===== config.mk =====
export PLATFORM = ihp-sg13g2
export DESIGN_NAME = tick_bcd_counter
export DESIGN_NICKNAME = d
export VERILOG_FILES = /design/src/rtl/tick_counter_pkg.sv /design/src/rtl/bcd_digit.sv /design/src/rtl/tick_bcd_counter.sv
export SDC_FILE = /design/constraint.sdc
export NUM_CORES = 1
export LEC_CHECK = 0
export BUFFER_PORTS_ARGS = -buffer_cell sg13g2_buf_2
export CAP_MARGIN = 25
export CORE_MARGIN = 22
export CORE_UTILIZATION = 30
export DETAILED_ROUTE_END_ITERATION = 8
export REMOVE_ABC_BUFFERS = 1
export SLEW_MARGIN = 20
export SYNTH_ARGS = -nofsm -noshare
export SYNTH_HDL_FRONTEND = slang
export SYNTH_SLANG_ARGS = --single-unit
export TNS_END_PERCENT = 50

===== constraint.sdc =====
create_clock -name clk -period 2.8 [get_ports clk]
set_clock_uncertainty 0.2 [all_clocks]
set_input_delay 0.7 -clock clk [delete_from_list [all_inputs] [get_ports clk]]
set_output_delay 0.7 -clock clk [all_outputs]
set_load 0.005 [all_outputs]

===== src/rtl/tick_counter_pkg.sv =====
// Shared definitions for the tick-driven BCD counter: FSM encoding and
// per-digit BCD constants.
package tick_counter_pkg;

  localparam int unsigned BCD_W = 4;

  localparam logic [BCD_W-1:0] BCD_MAX = 4'd9;
  localparam logic [BCD_W-1:0] BCD_MIN = 4'd0;

  typedef enum logic [1:0] {
    IDLE  = 2'd0,
    RUN   = 2'd1,
    PAUSE = 2'd2
  } state_e;

endpackage


===== src/rtl/bcd_digit.sv =====
// One decimal digit of the counter with up/down stepping and a ripple carry.
// Ports:
//   clk, rst      : clock, synchronous active-high reset
//   clr           : synchronous clear to 0
//   en            : step request (tick for digit 0, lower carry otherwise)
//   dir           : 1 = count up, 0 = count down
//   carry_in      : qualifies en; the digit only steps when both are high
//   digit         : registered digit value, always 0..9
//   carry_out     : combinational; high when this step wraps the digit
module bcd_digit
  import tick_counter_pkg::*;
(
  input  logic             clk,
  input  logic             rst,
  input  logic             clr,
  input  logic             en,
  input  logic             dir,
  input  logic             carry_in,
  output logic [BCD_W-1:0] digit,
  output logic             carry_out
);

  logic [BCD_W-1:0] r_digit;
  logic [BCD_W-1:0] w_digit_nxt;
  logic             w_step;
  logic             w_at_limit;

  assign w_step     = en & carry_in;
  // >= keeps the up path safe even if a corrupt value ever appeared
  assign w_at_limit = dir ? (r_digit >= BCD_MAX) : (r_digit == BCD_MIN);
  assign carry_out  = w_step & w_at_limit;
  assign digit      = r_digit;

  // Next digit value: wrap 9->0 going up, 0->9 going down
  always_comb begin
    w_digit_nxt = r_digit;
    if (w_step) begin
      if (dir) begin
        w_digit_nxt = w_at_limit ? BCD_MIN : BCD_W'(r_digit + BCD_W'(1));
      end else begin
        w_digit_nxt = w_at_limit ? BCD_MAX : BCD_W'(r_digit - BCD_W'(1));
      end
    end
  end

  always_ff @(posedge clk) begin
    if (rst || clr) begin
      r_digit <= BCD_MIN;
    end else begin
      r_digit <= w_digit_nxt;
    end
  end

endmodule


===== src/rtl/tick_bcd_counter.sv =====
// Multi-digit BCD up/down counter advanced by divider ticks, with run/pause
// and clear controlled by rising edges of debounced buttons.
// Ports:
//   clk, rst  : clock, synchronous active-high reset
//   tick      : one-cycle count-enable pulse
//   run_btn   : rising edge toggles run/pause (starts from idle)
//   clr_btn   : rising edge clears the count and returns to idle
//   dir       : 1 = up, 0 = down, sampled on counted ticks
//   bcd       : registered count, digit 0 in bits [3:0]
//   wrap      : one-cycle pulse when the count wraps around
//   running   : registered, high while in RUN
module tick_bcd_counter
  import tick_counter_pkg::*;
#(
  parameter int unsigned NUM_DIGITS = 4
) (
  input  logic                        clk,
  input  logic                        rst,
  input  logic                        tick,
  input  logic                        run_btn,
  input  logic                        clr_btn,
  input  logic                        dir,
  output logic [BCD_W*NUM_DIGITS-1:0] bcd,
  output logic                        wrap,
  output logic                        running
);

  state_e r_state;
  state_e w_state_nxt;
  logic   r_run_q;
  logic   r_clr_q;
  logic   r_wrap;
  logic   r_running;
  logic   w_run_edge;
  logic   w_clr_edge;
  logic   w_count_en;
  logic [NUM_DIGITS-1:0] w_carry;

  assign w_run_edge = run_btn & ~r_run_q;
  assign w_clr_edge = clr_btn & ~r_clr_q;
  // A clear in the same cycle wins over the tick, so the tick is dropped
  assign w_count_en = tick & (r_state == RUN) & ~w_clr_edge;

  assign wrap    = r_wrap;
  assign running = r_running;

  // Next-state: clear has priority, otherwise a run edge toggles
  always_comb begin
    w_state_nxt = r_state;
    if (w_clr_edge) begin
      w_state_nxt = IDLE;
    end else if (w_run_edge) begin
      case (r_state)
        IDLE:    w_state_nxt = RUN;
        RUN:     w_state_nxt = PAUSE;
        PAUSE:   w_state_nxt = RUN;
        default: w_state_nxt = IDLE;
      endcase
    end
  end

  // State, edge-detect history, and registered status outputs
  always_ff @(posedge clk) begin
    if (rst) begin
      r_state   <= IDLE;
      r_run_q   <= 1'b0;
      r_clr_q   <= 1'b0;
      r_wrap    <= 1'b0;
      r_running <= 1'b0;
    end else begin
      r_state   <= w_state_nxt;
      r_run_q   <= run_btn;
      r_clr_q   <= clr_btn;
      // Top digit carries only when every digit was at its limit
      r_wrap    <= w_carry[NUM_DIGITS-1];
      r_running <= (w_state_nxt == RUN);
    end
  end

  // Digit chain: each digit steps on the carry out of the one below it
  for (genvar k = 0; k < NUM_DIGITS; k++) begin : g_digit
    logic w_en;
    if (k == 0) begin : g_lsd
      assign w_en = w_count_en;
    end else begin : g_upper
      assign w_en = w_carry[k-1];
    end

    bcd_digit u_digit (
      .clk       (clk),
      .rst       (rst),
      .clr       (w_clr_edge),
      .en        (w_en),
      .dir       (dir),
      .carry_in  (w_count_en),
      .digit     (bcd[k*BCD_W +: BCD_W]),
      .carry_out (w_carry[k])
    );
  end

endmodule


==> metrics.cfg, run 1 <==
[sta]
finalHoldWorstSlack_ps = 130
worst_pin_slew_ps = 278
period_needed_ps = 2020
fmax_ghz = 0.495
drv_fanout = 0
setup-violations-final = 0
maxSlewViolCount = 0
fin_crit_sh = 0.721
fin_ws_ps = 780
rsz0062_at_grt = no
tns_ps = 0
relSlewSlack = 0.889
timing.final.hold_violations = 0

[clock_tree]
postCtsResizedCells = 0
cts_buffers = 5
cts_setup_buffers = 0
clock_sinks = 22
path_clk_slew_ps = 50
hold_buffers = 0
clk_latency_ps = 190
htree_num_levels = 2
cts_tree = done
clockBufferDepth = 2
cts_root_buf = buf_4

[cells_and_area]
finish.utilization = 0.348
multi_input_area_um2 = 1540
final_nets = 255
area_growth_pct = 12.5
fillers = 624
diodes = 0
seq_area_um2 = 1080
final_cell_area_um2 = 3190
drive_gt1_frac = 0.137
fin_cells = 249

[place]
place_congestion = 0.480
portBuffers = 23
dp_hpwl_um = 3800
dp_worst_setup_slack_ps = 582
dp.cells = 242
post_dp_cell_area_um2 = 3110

[worst_hold_path]
hold_class = register to register
holdPathEnd = r_state[1]
holdPathStages = 2
hold_path_startpoint = r_state[1]

[synth]
postSynthCellCount = 197
synth_top_area_frac = 0.380
seq_area_frac_synth = 0.380
syn_avg_cell_area_um2 = 14.4
ys.flop_type = dfrbpq_1
synth_common_cells = a21oi_1, dfrbpq_1, nor2b_1
syn_area_um2 = 2830
ys_warn_count = 1
ys_types = 32
synth_area_leaders = dfrbpq_1, a21oi_1, nor2b_1, nand2b_1, nor2_1
yosys.area.top_type = dfrbpq_1
ys_ff_latch = 22

[critical_path]
cp_slowest_stage_delay_ps = 250
r2r_end = g_digit[3].u_digit.digit[0]
arrival_ps = 1880
critPathTopFamily = simple AND/OR/NAND/NOR gates
cp_num_buf_inv = 3
r2r_setup_slack_ps = 1280
crit_path_frequent_cell = buf_1
path_class = input pin to register
worstPathCellList = buf_2 -> buf_1 -> buf_1 -> and2_1 -> mux2_2 -> nand3_1 -> or4_1 -> a21oi_1
r2r_cells = 6
critPathLaunchType = input pin
cpMaxStageDelayCell = nand3_1
r2r_start = g_digit[2].u_digit.digit[0]
cp.depth = 8
setup.worst_path.start = dir
end_kind = register
worstPathMaxFanout = 7
worst_ep_required_time_ps = 2660

[drt]
wirelength_um = 4890
viasPerCell = 5.68
drc = 0
drtIter0Drc = 85
avgRoutedWirePerCell_um = 19.6
drtAntennaViolNets = 0
first_pass_iters = 4
via_count = 1415

[power_and_ir_drop]
leakage_nw = 379
irDropWorstVdd_uv = 1770
power_uw = 617
powerDensity_nw_per_um2 = 193

[floorplanning]
die_area_um2 = 19900
die_w_um = 141
tapCellCount = 0
num_io_pins = 24
rows = 25
initial_core_util = 0.309
coreArea_um2 = 9160
die_h_um = 141

[global_routing]
overflow = 0
grt_max_degree = 9
grt_pass1_vias = 1383
grt_first_pass_wirelength_um = 7830
grt_antenna_before_repair = 0
grt_usage = 0.0343

[run]
cap_violations = 0

[status]
status = completed

layout make-up:
type,instances,share of cell area
Sequential cell,22,0.338
Inverter,3,0.00512
Timing Repair Buffer,37,0.0973
Clock buffer,5,0.0228
Tie cell,22,0.0501
Clock inverter,2,0.00341
Multi-Input combinational cell,158,0.484
kinds of logic (layout without fill, tap and decap cells):
group | count (synthesis) | count (layout) | synth area share
AND/OR/NAND/NOR | 109 | 109 | 0.357
multiplexers | 5 | 5 | 0.0339
XOR/XNOR | 2 | 2 | 0.0102
buffers and inverters | 16 | 47 | 0.0730
AO/OA/AOI/OAI | 42 | 42 | 0.143
other | 1 | 22 | 0.00256
flip-flops | 22 | 22 | 0.380
report_power, final:
group | switching [mW] | internal, mW
clock network | 0.0750 | 0.0681
registers | 0.00188 | 0.429
logic | 0.0244 | 0.0185
how the worst max path moves through the flow:
stage	to	slack, ps
3_3_place_gp	g_digit[2].u_digit.digit[2]	620
6_report	g_digit[2].u_digit.digit[1]	780
2_1_floorplan	g_digit[3].u_digit.digit[0]	940
4_1_cts	g_digit[2].u_digit.digit[1]	780
3_5_place_dp	g_digit[2].u_digit.digit[2]	580
5_1_grt	g_digit[2].u_digit.digit[2]	680
sequential cells by signal, summed over array words and instances (netlist names):
signal and cells:
running 1, g_digit.u_digit.digit 16, wrap 1, r_clr_q 1, r_run_q 1, r_state 2
worst register-to-register path, stage delays in order (launching register included):
cell and delay (ps):
dfrbpq_1 250, nor3_1 220, mux2_2 200, nand4_1 130, buf_1 170, or3_1 170
a21oi_1 70
per-layer routing:
layer | global-route usage | vias to the layer above | wire [µm]
Metal1 | - | 778 | -
Metal3 | 0.0556 | 37 | 2190
Metal2 | 0.0852 | 600 | 2590
Metal5 | 0 | - | 0
Metal4 | 0 | 0 | 104
cells in the final DEF, fill, tap and decap left out, drive strengths merged:
cell type / instances
xor2: 1
and3: 3
a22oi: 4
nor4: 1
inv: 5
nor2b: 19
or3: 5
nor2: 17
a21oi: 22
nand2: 11
nand2b: 15
or2: 4
and2: 6
buf: 42
nand3b: 5
tiehi: 22
o21ai: 13
or4: 2
nand3: 7
dfrbpq: 22
a221oi: 3
nor3: 13
mux2: 5
nand4: 1
xnor2: 1
Note: power is estimated with default switching activity, not from simulation.
==> run 2, diff against run 1 <==
==> constraint.sdc (replaced) <==
create_clock -name clk -period 1.88 [get_ports clk]
set_clock_uncertainty 0.2 [all_clocks]
set_input_delay 0.47 -clock clk [delete_from_list [all_inputs] [get_ports clk]]
set_output_delay 0.47 -clock clk [all_outputs]
set_load 0.005 [all_outputs]
==> metrics.cfg, run 2 (synthesis gave the netlist of run 1 again) <==
[clock_tree]
clockBufferDepth = 2
cts_tree = done
cts_setup_buffers = 0
clk_latency_ps = 190
htree_num_levels = 2
postCtsResizedCells = 0
cts_buffers = 5
cts_root_buf = buf_4
hold_buffers = 0
path_clk_slew_ps = 50
clock_sinks = 22

[place]
post_dp_cell_area_um2 = 3140
dp.cells = 247
portBuffers = 23
place_congestion = 0.478
dp_worst_setup_slack_ps = 142
dp_hpwl_um = 3900

[power_and_ir_drop]
power_uw = 916
p_switching_uw = 147
internal_power_uw = 768
irDropWorstVdd_uv = 2070
combPwrFrac = 0.071
powerDensity_nw_per_um2 = 284
power_frac_clock = 0.228
seq_power_share = 0.700
leakage_nw = 380
p_sw_frac = 0.161

[cells_and_area]
diodes = 0
area_growth_pct = 13.8
seq_area_um2 = 1080
fillers = 615
layout_common_cells = buf_2, a21oi_1, dfrbpq_1, tiehi, buf_1
drive_gt1_frac = 0.134
final_nets = 260
multi_input_area_um2 = 1540
final_cell_area_um2 = 3230
fin_cells = 254
largest_reg_flops = 16
final_common_cell = buf_2
finish.utilization = 0.352

[sta]
rsz0062_at_grt = no
relSlewSlack = 0.908
tns_ps = 0
timing.final.hold_violations = 0
setup-violations-final = 0
drv_fanout = 0
fin_crit_sh = 0.816
maxSlewViolCount = 0
fmax_ghz = 0.652
fin_ws_ps = 346
period_needed_ps = 1530
finalHoldWorstSlack_ps = 115
worst_pin_slew_ps = 231

[floorplanning]
die_h_um = 141
num_io_pins = 24
die_area_um2 = 19900
coreArea_um2 = 9160
die_w_um = 141
initial_core_util = 0.309
tapCellCount = 0
rows = 25

[drt]
avgRoutedWirePerCell_um = 19.9
drtAntennaViolNets = 0
drc = 0
wl_metal3_um = 2280
drtIter0Drc = 47
viasPerCell = 5.50
via_count = 1398
first_pass_iters = 4
drt-metal2-wl_um = 2670
wirelength_um = 5060
wl_metal4_um = 100

[critical_path]
critPathTopFamily = simple AND/OR/NAND/NOR gates
arrival_ps = 1400
path_class = input pin to register
worstPathMaxFanout = 7
worst_ep_required_time_ps = 1750
cpMaxStageDelayCell = or4_1
cp_num_buf_inv = 2
end_kind = register
cp_slowest_stage_delay_ps = 240
worstPathCellList = buf_2 -> buf_1 -> nor2_1 -> mux2_2 -> nand3_1 -> or4_1 -> a21oi_1
critPathLaunchType = input pin

[status]
status = completed

[worst_hold_path]
hold_class = register to register

[global_routing]
grt_max_degree = 9
grt_first_pass_wirelength_um = 8240
grt_usage = 0.0361
grt_antenna_before_repair = 0
overflow = 0
grt_pass1_vias = 1402

[run]
cap_violations = 0

==> run 2: cell count changes in the layout (fill, tap and decap cells not counted) <==
cell	delta
buf_1	+5
==> run 2: per-layer routing <==
metal	global-route usage	vias to the layer above	part of all wire
Metal4	0	0	0.020
Metal3	0.0570	20	0.45
Metal1	-	792	-
Metal5	0	-	0
Metal2	0.0916	586	0.53
==> run 2: layout make-up <==
cell class | instances | area share
clock buffer | 5 | 0.0225
clock inverter | 2 | 0.00337
multi-input combinational | 158 | 0.478
tie | 22 | 0.0495
sequential | 22 | 0.334
inverter | 3 | 0.00506
timing repair buffer | 42 | 0.107
==> run 2: power by group through the flow <==
stage,Clock [mW],Sequential [mW],Combinational [mW]
finish,0.209,0.641,0.0653
floorplan,0,0.650,0.0420
global placement,0,0.650,0.0643
detailed placement,0,0.650,0.0652
global route,0.235,0.641,0.0737
CTS,0.219,0.641,0.0655
==> run 2: tightest hold or removal path: cells and delay by family (launching register included) <==
| family | cells | cell delay [ps] |
|---|---|---|
| simple gates | 1 | 40 |
| flops | 1 | 190 |
| compound gates | 1 | 50 |
==> run 2: path summary, 6_finish.rpt <==
path                                     from                          end  slack (ps)  cells past startpoint
setup reg to reg  g_digit[0].u_digit.digit[2]  g_digit[2].u_digit.digit[2]         420                      5
hold / removal    g_digit[3].u_digit.digit[3]  g_digit[3].u_digit.digit[3]         110                      2
setup / recovery                          dir  g_digit[2].u_digit.digit[2]         350                      7
hold reg to reg   g_digit[3].u_digit.digit[3]  g_digit[3].u_digit.digit[3]         110                      2
==> run 3, diff against run 2 <==
==> constraint.sdc (replaced) <==
create_clock -name clk -period 1.4 [get_ports clk]
set_clock_uncertainty 0.2 [all_clocks]
set_input_delay 0.35 -clock clk [delete_from_list [all_inputs] [get_ports clk]]
set_output_delay 0.35 -clock clk [all_outputs]
set_load 0.005 [all_outputs]
==> metrics.cfg, run 3 (synthesis gave the netlist of run 1 again) <==
[critical_path]
worstPathMaxFanout = 8
worst_ep_required_time_ps = 1270
path_class = register to register
crit_path_frequent_cell = or3_1
arrival_ps = 1200
cpMaxStageDelayCell = or3_1
cp_num_buf_inv = 1
worstPathCellList = or3_1 -> mux2_2 -> nand4_1 -> buf_4 -> or3_1 -> a21oi_1
critPathLaunchType = register
cp_slowest_stage_delay_ps = 190
end_kind = register
critPathTopFamily = simple AND/OR/NAND/NOR gates

[power_and_ir_drop]
power_frac_clock = 0.233
p_switching_uw = 210
combPwrFrac = 0.080
seq_power_share = 0.687
irDropWorstVdd_uv = 3810
internal_power_mw = 1.04
powerDensity_nw_per_um2 = 361
p_sw_frac = 0.168
leakage_nw = 364

[sta]
rsz0062_at_grt = no
tns_ps = 0
setup-violations-final = 0
timing.final.hold_violations = 0
fmax_ghz = 0.753
maxSlewViolCount = 0
drv_fanout = 0
period_needed_ps = 1330
fin_crit_sh = 0.949
worst_pin_slew_ps = 170
relSlewSlack = 0.932
finalHoldWorstSlack_ps = 87.1

[clock_tree]
cts_tree = done
cts_root_buf = buf_4
cts_buffers = 5
htree_num_levels = 2
clock_sinks = 22
clockBufferDepth = 2
hold_buffers = 0
path_clk_slew_ps = 50
clk_latency_ps = 200

[cells_and_area]
final_nets = 288
final_common_cell = buf_1
area_growth_pct = 22.3
final_cell_area_um2 = 3470
drive_gt1_frac = 0.142
multi_input_area_um2 = 1550
layout_common_cells = buf_1, buf_2, a21oi_1, dfrbpq_1, tiehi
seq_area_um2 = 1080
fillers = 620
largest_reg_flops = 16
finish.utilization = 0.378
diodes = 0

[status]
status = completed

[global_routing]
grt_usage = 0.0371
grt_first_pass_wirelength_um = 8440
grt_pass1_vias = 1493
grt_antenna_before_repair = 0
overflow = 0
grt_max_degree = 9

[run]
cap_violations = 0

[drt]
drtIter0Drc = 114
avgRoutedWirePerCell_um = 18.6
viasPerCell = 5.29
drc = 0
drt-metal2-wl_um = 2790
drtAntennaViolNets = 0
wl_metal3_um = 2340
wirelength_um = 5240
first_pass_iters = 4
highest_layer = Metal4
via_count = 1491
wl_metal4_um = 105

[floorplanning]
tapCellCount = 0
die_h_um = 141
die_w_um = 141
die_area_um2 = 19900
rows = 25
initial_core_util = 0.309
coreArea_um2 = 9160
num_io_pins = 24

[place]
post_dp_cell_area_um2 = 3360
portBuffers = 23
place_congestion = 0.478
dp_hpwl_um = 4230

[worst_hold_path]
hold_class = input pin to register

-- run 3: what timing repair did --
| action | 4_1_cts | 5_1_grt |
|---|---|---|
| gates resized for setup | 0 | 1 |
| setup buffers | 0 | 1 |
| endpoints found under the setup margin | 0 | 4 |
| hold endpoints to repair | 0 | 0 |
-- run 3: layout make-up --
class                           count  area share
Clock inverter                      2     0.00314
Tie cell                           22      0.0460
Timing Repair Buffer               70       0.167
Sequential cell                    22       0.311
Multi-Input combinational cell    158       0.447
Clock buffer                        5      0.0209
Inverter                            3     0.00471
-- run 3: metal layers --
metal | up-vias | GRT usage
Metal2 | 619 | 0.0895
Metal1 | 847 | -
Metal3 | 25 | 0.0615
Metal4 | 0 | 0.000712
Metal5 | - | 0
-- run 3: worst reg2reg max path: cells and delay by family, from the launching register on --
family          cells  stage delay (ps)
flops               1              180
simple gates        3              460
mux                 1              170
compound gates      1               80
buf+inv             1              120
-- run 3: metrics by stage --
step	cells	total power [mW]	setup WS [ps]
finish	282	1.25	72.0
global route	282	1.30	2.92
CTS	281	1.27	41.3
detailed placement	274	0.971	-143
global placement	274	0.969	-88.9
floorplan	205	0.929	-113
-- run 3: power by group through the flow --
stage | Sequential, mW | Combinational [mW] | Clock (mW)
2_1_floorplan | 0.872 | 0.0564 | 0
3_3_place_gp | 0.871 | 0.0978 | 0
3_5_place_dp | 0.871 | 0.0992 | 0
4_1_cts | 0.859 | 0.0996 | 0.308
5_1_grt | 0.858 | 0.112 | 0.329
6_report | 0.860 | 0.0997 | 0.291
-- run 3: final timing paths --
kind	startpoint	endpoint	slack, ps	depth (start not counted)
worst max-delay path	g_digit[0].u_digit.digit[1]	g_digit[3].u_digit.digit[0]	70	6
worst min-delay path	rst	r_run_q	90	2
worst max register to register	g_digit[0].u_digit.digit[1]	g_digit[3].u_digit.digit[0]	70	6
worst min register to register	r_state[1]	r_state[1]	140	2
